**config.mk**
```make
export PLATFORM = ihp-sg13g2
export DESIGN_NAME = handshake_monitor_n
export DESIGN_NICKNAME = d
export VERILOG_FILES = /design/src/rtl/handshake_monitor_n.sv
export SDC_FILE = /design/constraint.sdc
export NUM_CORES = 1
export LEC_CHECK = 0
export BUFFER_PORTS_ARGS = -buffer_cell sg13g2_buf_1
export CORE_UTILIZATION = 57
export CTS_CLUSTER_DIAMETER = 120
export CTS_CLUSTER_SIZE = 7
export DETAILED_ROUTE_END_ITERATION = 10
export PLACE_DENSITY = 0.83
export SLEW_MARGIN = 5
export SYNTH_ARGS = -nofsm -noshare
export SYNTH_HDL_FRONTEND = slang
export SYNTH_SLANG_ARGS = --single-unit
export TNS_END_PERCENT = 50
```
**constraint.sdc**
```tcl
create_clock -name CLK -period 1.49 [get_ports CLK]
set_clock_uncertainty 0.15 [all_clocks]
set_input_delay 0.149 -clock CLK [delete_from_list [all_inputs] [get_ports CLK]]
set_output_delay 0.149 -clock CLK [all_outputs]
set_load 0.02 [all_outputs]
```
**src/rtl/handshake_monitor_n.sv**
```systemverilog
// handshake_monitor_n: passive monitor for NUM_CH independent valid/ready
// channels. Counts transfers per channel and raises sticky flags when valid
// drops or data changes during a stall, or when a stall lasts MAX_STALL
// cycles. Also records the lowest-indexed channel of the first error event.
// Optional feature macro: HANDSHAKE_MONITOR_N_ASSERT_EN adds per-channel
// concurrent assertions mirroring the three rules; the flags are unaffected.
module handshake_monitor_n #(
  parameter  int NUM_CH    = 4,
  parameter  int DATA_W    = 8,
  parameter  int CNT_W     = 16,
  parameter  int MAX_STALL = 16,
  localparam int CH_IDX_W  = (NUM_CH > 1) ? $clog2(NUM_CH) : 1
) (
  input  logic                       CLK,
  input  logic                       RESET,
  input  logic                       clr,
  input  logic [NUM_CH-1:0]          valid,
  input  logic [NUM_CH-1:0]          ready,
  input  logic [NUM_CH*DATA_W-1:0]   data,
  output logic [NUM_CH*CNT_W-1:0]    xfer_count,
  output logic [NUM_CH-1:0]          err_drop,
  output logic [NUM_CH-1:0]          err_data,
  output logic [NUM_CH-1:0]          err_timeout,
  output logic                       err_any,
  output logic                       first_err_valid,
  output logic [CH_IDX_W-1:0]        first_err_ch
);

  // Stall counter only needs to reach MAX_STALL, where it saturates.
  localparam int SC_W = $clog2(MAX_STALL + 1);
  localparam logic [SC_W-1:0]  STALL_MAX = SC_W'(MAX_STALL);
  localparam logic [SC_W-1:0]  STALL_ONE = SC_W'(1);
  localparam logic [CNT_W-1:0] CNT_ONE   = CNT_W'(1);
  localparam logic [CNT_W-1:0] CNT_SAT   = {CNT_W{1'b1}};

  typedef enum logic {
    ST_IDLE  = 1'b0,
    ST_STALL = 1'b1
  } state_t;

  state_t              r_state     [NUM_CH];
  state_t              w_state_nxt [NUM_CH];
  logic [SC_W-1:0]     r_stall_cnt [NUM_CH];
  logic [SC_W-1:0]     w_stall_nxt [NUM_CH];
  logic [DATA_W-1:0]   r_cap       [NUM_CH];
  logic [DATA_W-1:0]   w_cap_nxt   [NUM_CH];
  logic [CNT_W-1:0]    r_cnt       [NUM_CH];
  logic [CNT_W-1:0]    w_cnt_nxt   [NUM_CH];

  logic [NUM_CH-1:0]   r_err_drop;
  logic [NUM_CH-1:0]   r_err_data;
  logic [NUM_CH-1:0]   r_err_timeout;
  logic                r_first_valid;
  logic [CH_IDX_W-1:0] r_first_ch;

  // Error events detected in the current cycle (before stickiness).
  logic [NUM_CH-1:0]   w_ev_drop;
  logic [NUM_CH-1:0]   w_ev_data;
  logic [NUM_CH-1:0]   w_ev_to;
  logic [NUM_CH-1:0]   w_ev_any;
  logic [NUM_CH-1:0]   w_inc;
  logic                w_first_valid_nxt;
  logic [CH_IDX_W-1:0] w_first_ch_nxt;

  // Per-channel next-state, stall counter, capture and event decode.
  always_comb begin
    w_ev_drop = '0;
    w_ev_data = '0;
    w_ev_to   = '0;
    w_inc     = '0;
    for (int i = 0; i < NUM_CH; i++) begin
      w_state_nxt[i] = r_state[i];
      w_stall_nxt[i] = r_stall_cnt[i];
      w_cap_nxt[i]   = r_cap[i];
      w_cnt_nxt[i]   = r_cnt[i];
      case (r_state[i])
        ST_IDLE: begin
          if (valid[i] && ready[i]) begin
            w_inc[i] = 1'b1;
          end else if (valid[i]) begin
            w_cap_nxt[i]   = data[i*DATA_W +: DATA_W];
            w_stall_nxt[i] = STALL_ONE;
            w_state_nxt[i] = ST_STALL;
            w_ev_to[i]     = (STALL_MAX == STALL_ONE);
          end else begin
            w_state_nxt[i] = ST_IDLE;
          end
        end
        ST_STALL: begin
          if (valid[i]) begin
            w_ev_data[i] = (data[i*DATA_W +: DATA_W] != r_cap[i]);
            if (ready[i]) begin
              w_inc[i]       = 1'b1;
              w_state_nxt[i] = ST_IDLE;
            end else if (r_stall_cnt[i] < STALL_MAX) begin
              w_stall_nxt[i] = r_stall_cnt[i] + STALL_ONE;
              w_ev_to[i]     = ((r_stall_cnt[i] + STALL_ONE) == STALL_MAX);
            end else begin
              w_stall_nxt[i] = STALL_MAX;
            end
          end else begin
            w_ev_drop[i]   = 1'b1;
            w_state_nxt[i] = ST_IDLE;
          end
        end
        default: begin
          w_state_nxt[i] = ST_IDLE;
        end
      endcase
      if (w_inc[i] && (r_cnt[i] != CNT_SAT)) begin
        w_cnt_nxt[i] = r_cnt[i] + CNT_ONE;
      end else begin
        w_cnt_nxt[i] = r_cnt[i];
      end
    end
  end

  // First-error capture: lowest-indexed channel among the first events.
  always_comb begin
    w_ev_any          = w_ev_drop | w_ev_data | w_ev_to;
    w_first_valid_nxt = r_first_valid;
    w_first_ch_nxt    = r_first_ch;
    if (!r_first_valid && (|w_ev_any)) begin
      w_first_valid_nxt = 1'b1;
      for (int i = NUM_CH - 1; i >= 0; i--) begin
        if (w_ev_any[i]) begin
          w_first_ch_nxt = CH_IDX_W'(i);
        end else begin
          w_first_ch_nxt = w_first_ch_nxt;
        end
      end
    end else begin
      w_first_valid_nxt = r_first_valid;
    end
  end

  // State, counters, captured data and sticky flags; RESET beats clr.
  always_ff @(posedge CLK) begin
    if (RESET || clr) begin
      for (int i = 0; i < NUM_CH; i++) begin
        r_state[i]     <= ST_IDLE;
        r_stall_cnt[i] <= '0;
        r_cap[i]       <= '0;
        r_cnt[i]       <= '0;
      end
      r_err_drop    <= '0;
      r_err_data    <= '0;
      r_err_timeout <= '0;
      r_first_valid <= 1'b0;
      r_first_ch    <= '0;
    end else begin
      for (int i = 0; i < NUM_CH; i++) begin
        r_state[i]     <= w_state_nxt[i];
        r_stall_cnt[i] <= w_stall_nxt[i];
        r_cap[i]       <= w_cap_nxt[i];
        r_cnt[i]       <= w_cnt_nxt[i];
      end
      r_err_drop    <= r_err_drop | w_ev_drop;
      r_err_data    <= r_err_data | w_ev_data;
      r_err_timeout <= r_err_timeout | w_ev_to;
      r_first_valid <= w_first_valid_nxt;
      r_first_ch    <= w_first_ch_nxt;
    end
  end

  // Pack the per-channel counters onto the output bus.
  genvar g;
  generate
    for (g = 0; g < NUM_CH; g++) begin : g_pack
      assign xfer_count[g*CNT_W +: CNT_W] = r_cnt[g];
    end
  endgenerate

  assign err_drop        = r_err_drop;
  assign err_data        = r_err_data;
  assign err_timeout     = r_err_timeout;
  assign first_err_valid = r_first_valid;
  assign first_err_ch    = r_first_ch;
  assign err_any         = (|r_err_drop) | (|r_err_data) | (|r_err_timeout);

`ifdef HANDSHAKE_MONITOR_N_ASSERT_EN
  generate
    for (g = 0; g < NUM_CH; g++) begin : g_sva
      a_valid_held : assert property (@(posedge CLK) disable iff (RESET)
        (r_state[g] == ST_STALL) |-> valid[g])
        else $error("handshake_monitor_n: valid dropped during stall on channel %0d", g);
      a_data_stable : assert property (@(posedge CLK) disable iff (RESET)
        ((r_state[g] == ST_STALL) && valid[g]) |-> (data[g*DATA_W +: DATA_W] == r_cap[g]))
        else $error("handshake_monitor_n: data changed during stall on channel %0d", g);
      a_stall_short : assert property (@(posedge CLK) disable iff (RESET)
        (r_state[g] == ST_STALL) |-> (r_stall_cnt[g] < STALL_MAX))
        else $error("handshake_monitor_n: stall timeout on channel %0d", g);
    end
  endgenerate
`endif

endmodule

```
==> results of run 1 <==
flip-flops by register name, indices dropped and copies added, names as in the netlist:
register,count
first_err_ch,2
r_stall_cnt,20
first_err_valid,1
r_cnt,64
err_drop,4
r_cap,32
r_state,4
err_timeout,4
err_data,4
how the worst max path moves through the flow:
stage	end	depth (start not counted)
finish	first_err_ch[0]	8
global route	first_err_ch[0]	6
CTS	r_cnt[2][12]	7
detailed placement	first_err_ch[0]	7
global placement	first_err_ch[0]	7
floorplan	r_cnt[2][12]	8
cell usage after synthesis:
library cell / n / area, um2
nand4_1: 26 / 283
buf_2: 2 / 18.1
buf_1: 27 / 196
and2_1: 14 / 127
a21o_1: 1 / 12.7
nor2_2: 1 / 10.9
buf_4: 2 / 29.0
buf_8: 1 / 23.6
nor4_2: 5 / 109
or4_1: 1 / 14.5
nand2_1: 92 / 668
xor2_1: 36 / 523
mux2_1: 3 / 54.4
nor3_1: 22 / 200
a221oi_1: 1 / 14.5
nor2_1: 113 / 820
a21oi_1: 72 / 653
nand2b_1: 8 / 72.6
nor2b_2: 1 / 12.7
xnor2_1: 47 / 682
o21ai_1: 27 / 245
nand3_1: 23 / 209
and3_1: 7 / 88.9
inv_1: 24 / 131
tiehi: 1 / 7.26
nor2b_1: 13 / 118
or2_1: 7 / 63.5
nor4_1: 8 / 87.1
and4_1: 6 / 87.1
a22oi_1: 9 / 97.6
nor3_2: 1 / 16.3
dfrbpq_1: 135 / 6610
worst register-to-register path, stage delays in order, from the launching register on:
cell and delay, ns:
dfrbpq_1 0.22, and4_2 0.23, nand4_1 0.16, o21ai_1 0.16, buf_4 0.15, nor2_1 0.06
xnor2_1 0.11, nor2_1 0.07
metal layers:
| layer | vias up | routed length [um] | global-route usage (%) |
|---|---|---|---|
| Metal1 | 3211 | - | - |
| Metal2 | 2687 | 13500 | 26.3 |
| Metal3 | 123 | 9450 | 13.7 |
| Metal4 | 2 | 783 | 0.258 |
| Metal5 | - | 1 | 0 |
metrics by stage:
| step | hold slack, ns | setup slack (ns) | instance area [um2] | TNS [ns] |
|---|---|---|---|---|
| 2_1_floorplan | 0.105 | 0.0669 | 13300 | 0 |
| 3_3_place_gp | 0.139 | 0.0762 | 14300 | 0 |
| 3_5_place_dp | 0.139 | 0.0267 | 14300 | 0 |
| 4_1_cts | 0.0107 | 0.0368 | 16500 | 0 |
| 5_1_grt | 0.0348 | -0.0487 | 16600 | -0.121 |
| 6_report | 0.0297 | 0.0378 | 16600 | 0 |
where the power goes:
group | total, mW | internal [mW] | switching [mW]
Sequential | 4.97 | 4.96 | 0.0191
Combinational | 0.368 | 0.153 | 0.215
Clock | 4.49 | 3.19 | 1.30
cell type report:
type / instances / area, um2
fillers: 851 / 4440
multi-input cells: 544 / 5280
clock buffers: 49 / 1500
tie cells: 135 / 980
clock inverters: 7 / 38.1
repair buffers: 225 / 2030
flip-flops and latches: 135 / 6620
inverters: 24 / 131
logic make-up (layout without fill, tap and decap cells):
group	Yosys count	after routing	share of synthesized area [%]
mux	3	3	0.443
compound gates	110	110	8.33
simple gates	348	348	24.3
xor+xnor	83	83	9.81
flops	135	135	53.8
buf+inv	56	305	3.23
other cells	1	135	0.0591
what timing repair did:
action,in CTS,in global routing
endpoints found under the hold margin,47,0
setup endpoints to repair,0,16
setup buffers,0,11
hold buffers,43,0
gates resized for setup,0,8
==> out/qor.yml, run 1 <==
cells_and_area:
  final_cells: 1119
  nets: 1157
  finish.utilization_pct: 78.9
  diodes: 0
  areaGrowthSynthToFinish_pct: 35.0
  final_common_cell: "buf_1"
  final_cell_mix: "179 x buf_1, 135 x tiehi, 132 x dfrbpq_1, 113 x nor2_1, 92 x nand2_1"
  layout-drive-gt1-share_pct: 5.99
worst_setup_path:
  worstSetupPathType: "input port to register"
  path_cells: "dlygate4sd3_1 > buf_1 > xor2_1 > nor4_2 > a21o_1 > nand4_1 > o21ai_1 > mux2_1"
  crit_fanout: 2
  r2r_start: "r_cnt[2][11]"
  cp_num_buf_inv: 2
  reg2regPathDepth: 7
  r2r_end: "r_cnt[2][1]"
  cp_slowest_cell: "dlygate4sd3_1"
  cpPeakStageDelay_ns: 0.38
  cp-start-kind: "input port"
  cp_top_family: "buffers and inverters"
  crit_start: "data[13]"
  r2r_slack_ns: 0.05
  critPathRequiredTime_ns: 1.59
  crit_arrival_ns: 1.55
  end_kind: "register"
timing:
  slew_viol_final: 0
  period_needed_ns: 1.45
  finalCritPeriodShare_pct: 97.5
  fmax_mhz: 689
  finalSetupViolations: 0
  relSlewSlack_pct: 90.5
  hold_viol_final: 0
  tightest_slew_ns: 0.239
  rsz0062_at_grt: "yes"
  drv_fanout: 1
power:
  power_density_mw_per_mm2: 593
  leakagePower_nw: 391
  ir_drop_v: 0.00837
  total_power_mw: 9.83
cts:
  worstSkewPairLatency_ns: 0.37
  h-tree-depth: 5
  clkTransAtPathRegs_ns: 0.03
  cts_made_buffers: 49
  clkSinkCount: 135
  clock_path_buffers: 3
  cts_tree: "built"
  root_buffer: "buf_8"
routing:
  wl_per_cell_um: 21.2
  routed_wirelength_um: 23800
  dr.pass1.iters: 4
  drtAntennaViolNets: 0
  drt-initial-drc-count: 285
  dr_total_vias: 6023
  route.detailed.drc: 0
  viasPerCell: 5.38
place:
  place.port_buffers: 122
  gp_congestion: 0.508
  dp.cells: 1012
  hpwl_um: 16800
die:
  taps: 0
  rows: 38
  fp.coreArea_mm2: 0.0210
  die_h_um: 182
  boundaryPins: 123
  dieArea_mm2: 0.0331
  initial_utilization_pct: 58.4
  die_w_um: 182
yosys:
  ys_warn_count: 1
  syn_area_mm2: 0.0123
  synth-seq-cells: 135
  synth.avg_cell_area_um2: 16.7
  synth-seq-area-share_pct: 53.8
  synth_cell_types: 32
  synth_cells: 736
run:
  drv_cap: 0
hold_path:
  min_path_type: "input port to register"
  hold_end: "first_err_ch[0]"
  hold-path-cell-count: 5
  hp-start: "RESET"
global_routing:
  grt_overflow: 0
  grt_max_degree: 17
  globalRouteTotalUtil_pct: 9.68
  grt_pass1_wl_um: 37800
  grt_pass1_vias: 6044
  antenna_found_initial: 0
outcome:
  violations: "max-fanout violations"
  status: "finished, violations left"
(Power assumes the default switching activity.)
==> run 2, diff against run 1 <==
--- a/config.mk
+++ b/config.mk
@@ -10,7 +10,7 @@
 export CTS_CLUSTER_DIAMETER = 120
 export CTS_CLUSTER_SIZE = 7
 export DETAILED_ROUTE_END_ITERATION = 10
-export PLACE_DENSITY = 0.83
+export PLACE_DENSITY_LB_ADDON = 0.1
 export SLEW_MARGIN = 5
 export SYNTH_ARGS = -nofsm -noshare
 export SYNTH_HDL_FRONTEND = slang
==> out/qor.yml, run 2 (same netlist as run 1, synthesis figures left out) <==
outcome:
  status: "finished, violations left"
  violations: "max-fanout violations, negative setup slack"
timing:
  drv_fanout: 1
  fmax_mhz: 670
  rsz0062_at_grt: "yes"
  hold_viol_final: 0
  finalSetupViolations: 1
  hold_ws_ns: 0.134
  relSlewSlack_pct: 89.3
  period_needed_ns: 1.49
  tightest_slew_ns: 0.269
  finalCritPeriodShare_pct: 100
  finalWorstSetupSlack_ns: -0.00158
  slew_viol_final: 0
hold_path:
  min_path_type: "register to register"
  hp-start: "first_err_ch[1]"
global_routing:
  grt_pass1_vias: 6040
  top_usage_layer: "Metal2"
  globalRouteTotalUtil_pct: 10.0
  use_metal3_pct: 13.6
  grt_overflow: 0
  grtUsagemetal2_pct: 28.3
  grt_pass1_wl_um: 39100
  gr-usage-metal4_pct: 0
  grt_max_degree: 17
  antenna_found_initial: 0
cells_and_area:
  largest_register_ffs: 64
  regMostFlops: "r_cnt"
  reg_top3: "r_cnt: 64 flops, r_cap: 32 flops, r_stall_cnt: 20 flops"
  layout-drive-gt1-share_pct: 6.51
  nets: 1160
  final_cell_mix: "178 x buf_1, 135 x tiehi, 129 x dfrbpq_1, 113 x nor2_1, 92 x nand2_1"
  final_common_cell: "buf_1"
  final_cells: 1122
  areaGrowthSynthToFinish_pct: 35.4
  diodes: 0
worst_setup_path:
  r2r_start: "r_cap[3][7]"
  crit_arrival_ns: 1.59
  cpPeakStageDelay_ns: 0.35
  cp-start-kind: "input port"
  crit_start: "data[25]"
  crit_fanout: 2
  worstSetupPathType: "input port to register"
  path_cells: "dlygate4sd3_1 > buf_1 > xnor2_1 > nand4_1 > o21ai_1 > nand4_1 > o21ai_1 > mux2_1"
  end_kind: "register"
  cp_slowest_cell: "dlygate4sd3_1"
  critPathRequiredTime_ns: 1.59
power:
  clkPwrFrac_pct: 45.7
  internal_power_mw: 8.30
  p_sw_mw: 1.54
  ir_drop_v: 0.00979
  leakagePower_nw: 384
  power_density_mw_per_mm2: 592
  p_seq_share_pct: 50.5
  combPwrFrac_pct: 3.8
  switching_share_pct: 15.6
cts:
  root_buffer: "buf_8"
  h-tree-depth: 5
  worstSkewPairLatency_ns: 0.37
  cts_tree: "built"
  clkSinkCount: 135
  cts_made_buffers: 49
  clock_path_buffers: 3
  clkTransAtPathRegs_ns: 0.02
routing:
  drt-initial-drc-count: 335
  wl_per_cell_um: 22.0
  metal2_length_um: 14600
  routed_wirelength_um: 24700
  viasPerCell: 5.40
  drtAntennaViolNets: 0
  metal4_length_um: 716
  dr.pass1.iters: 5
  route.detailed.drc: 0
  dr_total_vias: 6063
  wl_metal3_um: 9390
place:
  dp.cells: 1012
  hpwl_um: 18200
  place.port_buffers: 122
  gp_congestion: 0.509
die:
  die_w_um: 182
  boundaryPins: 123
  dieArea_mm2: 0.0331
  initial_utilization_pct: 58.4
  die_h_um: 182
  fp.coreArea_mm2: 0.0210
  taps: 0
  rows: 38
run:
  drv_cap: 0
==> run 2: final cells by class <==
class | instances | area [um2]
Multi-Input combinational cell | 544 | 5290
Tie cell | 135 | 980
Clock inverter | 7 | 38.1
Timing Repair Buffer | 228 | 2070
Inverter | 24 | 131
Sequential cell | 135 | 6620
Fill cell | 857 | 4390
Clock buffer | 49 | 1500
==> run 2: worst paths after layout <==
kind / end / slack (ns) / cells past startpoint
hold / removal: first_err_ch[1] / 0.13 / 2
hold reg to reg: first_err_ch[1] / 0.13 / 2
setup reg to reg: first_err_ch[0] / 0.03 / 6
setup / recovery: first_err_ch[0] / -0.002 / 8
==> run 2: critical path: cells and delay by family <==
kind / cells / cell delay [ns]
buf+inv: 2 / 0.44
simple gates: 2 / 0.36
xor+xnor: 1 / 0.09
mux: 1 / 0.19
compound gates: 2 / 0.36
==> run 2: power groups by stage <==
| stage | sequential, mW | clock, mW | combinational, mW |
|---|---|---|---|
| after floorplan | 5.01 | 0 | 0.181 |
| after global placement | 5.01 | 0 | 0.274 |
| after detailed placement | 5.01 | 0 | 0.284 |
| after CTS | 4.97 | 4.53 | 0.358 |
| after global routing | 4.98 | 4.73 | 0.412 |
| final | 4.98 | 4.50 | 0.370 |
==> run 2: metal layers <==
metal   vias to the layer above  share of wire (%)
Metal2                     2688                 59
Metal4                        0                2.9
Metal3                      152                 38
Metal1                     3223                  -
Metal5                        -                  0
==> run 2: what timing repair did <==
action | 4_1_cts | 5_1_grt
pin swaps | 0 | 19
endpoints found under the setup margin | 3 | 23
gates resized for setup | 1 | 13
setup buffers | 0 | 15
hold buffers | 44 | 0
hold endpoints to repair | 48 | 0
==> run 2: metrics by stage <==
| step | setup WS [ns] | power (mW) | setup TNS (ns) | util [%] | cell area (um2) |
|---|---|---|---|---|---|
| 2_1_floorplan | 0.0669 | 5.19 | 0 | - | 13300 |
| 3_3_place_gp | 0.0656 | 5.28 | 0 | 67.8 | 14300 |
| 3_5_place_dp | 0.00306 | 5.30 | 0 | 67.8 | 14300 |
| 4_1_cts | 0.0325 | 9.86 | 0 | 78.6 | 16500 |
| 5_1_grt | -0.0448 | 10.1 | -0.0737 | 79.1 | 16600 |
| 6_report | -0.00158 | 9.84 | -0.00158 | 79.1 | 16600 |
==> run 3, diff against run 2 <==
--- a/config.mk
+++ b/config.mk
@@ -6,7 +6,8 @@
 export NUM_CORES = 1
 export LEC_CHECK = 0
 export BUFFER_PORTS_ARGS = -buffer_cell sg13g2_buf_1
-export CORE_UTILIZATION = 57
+export CORE_MARGIN = 22
+export CORE_UTILIZATION = 51
 export CTS_CLUSTER_DIAMETER = 120
 export CTS_CLUSTER_SIZE = 7
 export DETAILED_ROUTE_END_ITERATION = 10
==> constraint.sdc (replaced) <==
create_clock -name CLK -period 1.3 [get_ports CLK]
set_clock_uncertainty 0.15 [all_clocks]
set_input_delay 0.13 -clock CLK [delete_from_list [all_inputs] [get_ports CLK]]
set_output_delay 0.13 -clock CLK [all_outputs]
set_load 0.02 [all_outputs]
==> out/qor.yml, run 3 (same netlist as run 1, synthesis figures left out) <==
outcome:
  status: "finished, violations left"
  violations: "max-fanout violations, negative setup slack"
power:
  leakagePower_nw: 467
  power_density_mw_per_mm2: 638
  total_power_mw: 11.4
  ir_drop_v: 0.00642
cts:
  cts_tree: "built"
  worstSkewPairLatency_ns: 0.37
  root_buffer: "buf_8"
  h-tree-depth: 5
  clkSinkCount: 135
  cts_made_buffers: 49
  clkTransAtPathRegs_ns: 0.03
  clock_path_buffers: 3
worst_setup_path:
  end_kind: "register"
  r2r_end: "first_err_ch[0]"
  crit_arrival_ns: 1.51
  crit_fanout: 2
  cp-start-kind: "register"
  r2r_slack_ns: -0.10
  path_cells: "xor2_1 > nor4_2 > a21o_1 > nand4_1 > o21ai_1 > mux2_1"
  endpoint: "first_err_ch[0]"
  r2r_start: "r_cap[1][3]"
  cp_slowest_cell: "nor4_2"
  crit_start: "r_cap[1][3]"
  worstSetupPathType: "register to register"
  cpPeakStageDelay_ns: 0.20
  critPathRequiredTime_ns: 1.40
  reg2regPathDepth: 6
hold_path:
  min_path_type: "input port to register"
  hp-start: "data[29]"
timing:
  drv_fanout: 1
  relSlewSlack_pct: 90.9
  hold_viol_final: 0
  slew_viol_final: 0
  fmax_mhz: 712
  finalCritPeriodShare_pct: 108
  setup-tns-final_ns: -0.399
  period_needed_ns: 1.40
  finalWorstSetupSlack_ns: -0.104
  finalSetupViolations: 11
  tightest_slew_ns: 0.228
  rsz0062_at_grt: "yes"
routing:
  drt-initial-drc-count: 271
  metal2_length_um: 14500
  routed.top_layer: "Metal5"
  route.detailed.drc: 0
  routed_wirelength_um: 24900
  dr_total_vias: 6207
  wl_metal3_um: 10100
  metal4_length_um: 354
  dr.pass1.iters: 4
  viasPerCell: 4.99
  wl_per_cell_um: 20.0
  drtAntennaViolNets: 0
run:
  drv_cap: 0
cells_and_area:
  areaGrowthSynthToFinish_pct: 45.0
  largest_register_ffs: 64
  diodes: 0
  layout-drive-gt1-share_pct: 10.1
  final_common_cell: "buf_1"
  regMostFlops: "r_cnt"
  num-fill-cells: 1043
  final_cell_mix: "284 x buf_1, 135 x tiehi, 119 x dfrbpq_1, 107 x nor2_1, 88 x nand2_1"
  nets: 1279
  reg_top3: "r_cnt: 64 flops, r_cap: 32 flops, r_stall_cnt: 20 flops"
global_routing:
  grt_pass1_vias: 6316
  grt_overflow: 0
  globalRouteTotalUtil_pct: 8.46
  antenna_found_initial: 0
  grt_pass1_wl_um: 39100
  grt_max_degree: 17
place:
  gp_congestion: 0.530
  hpwl_um: 18500
  preCtsSetupSlack_ns: -0.140
  place.port_buffers: 122
die:
  taps: 0
  fp.coreArea_mm2: 0.0234
  rows: 40
  dieArea_mm2: 0.0397
  initial_utilization_pct: 52.4
  die_w_um: 199
  boundaryPins: 123
  die_h_um: 199
[run 3: cell types whose count changed in the layout (fill, tap and decap cells not counted), sizes merged]
cell / previous run / this run
buf: 233 / 356
dlygate4sd3: 44 / 43
[run 3: cell type report]
cell class / instances / area [um2] / area share (%)
timing repair buffer: 347 / 3050 / 17.1
clock inverter: 7 / 38.1 / 0.214
inverter: 24 / 131 / 0.733
tie: 135 / 980 / 5.50
sequential: 135 / 6640 / 37.3
multi-input combinational: 544 / 5450 / 30.6
clock buffer: 52 / 1530 / 8.56
[run 3: per-stage QoR]
stage / hold slack, ns / area [um2] / std cells / utilization [%]
global placement: 0.124 / 15300 / 1131 / 65.2
floorplan: 0.0858 / 13300 / 870 / -
global route: 0.0256 / 17800 / 1244 / 76.0
CTS: 0.00640 / 17600 / 1236 / 75.2
detailed placement: 0.138 / 15300 / 1131 / 65.2
finish: 0.0251 / 17800 / 1244 / 76.0
[run 3: how the worst min path moves through the flow]
stage / to / depth (start not counted)
3_5_place_dp: first_err_ch[1] / 2
3_3_place_gp: first_err_ch[1] / 2
5_1_grt: r_stall_cnt[0][0] / 5
4_1_cts: r_stall_cnt[0][0] / 5
2_1_floorplan: r_cap[0][0] / 2
6_report: err_data[3] / 5
[run 3: power by group]
part / total, mW / switching, mW / internal, mW
clock network: 5.19 / 1.51 / 3.68
logic: 0.483 / 0.262 / 0.221
registers: 5.70 / 0.0175 / 5.68
total: 11.4 / 1.78 / 9.59
[run 3: worst max-delay path, delay by kind of cell, from the launching register on]
kind	cells	cell delay, ns
simple gates	2	0.34
flops	1	0.18
compound gates	2	0.33
xor+xnor	1	0.11
mux	1	0.18
[run 3: what timing repair did]
action / in CTS / in global routing
gates resized for setup: 8 / 31
setup buffers: 3 / 8
pin swaps: 16 / 26
hold endpoints to repair: 43 / 0
hold buffers: 43 / 0
setup endpoints to repair: 17 / 61
[run 3: per-layer routing]
| metal | up-vias | GRT usage (%) |
|---|---|---|
| Metal1 | 3466 | - |
| Metal2 | 2653 | 22.6 |
| Metal4 | 4 | 0.0904 |
| Metal5 | - | 0 |
| Metal3 | 84 | 12.4 |
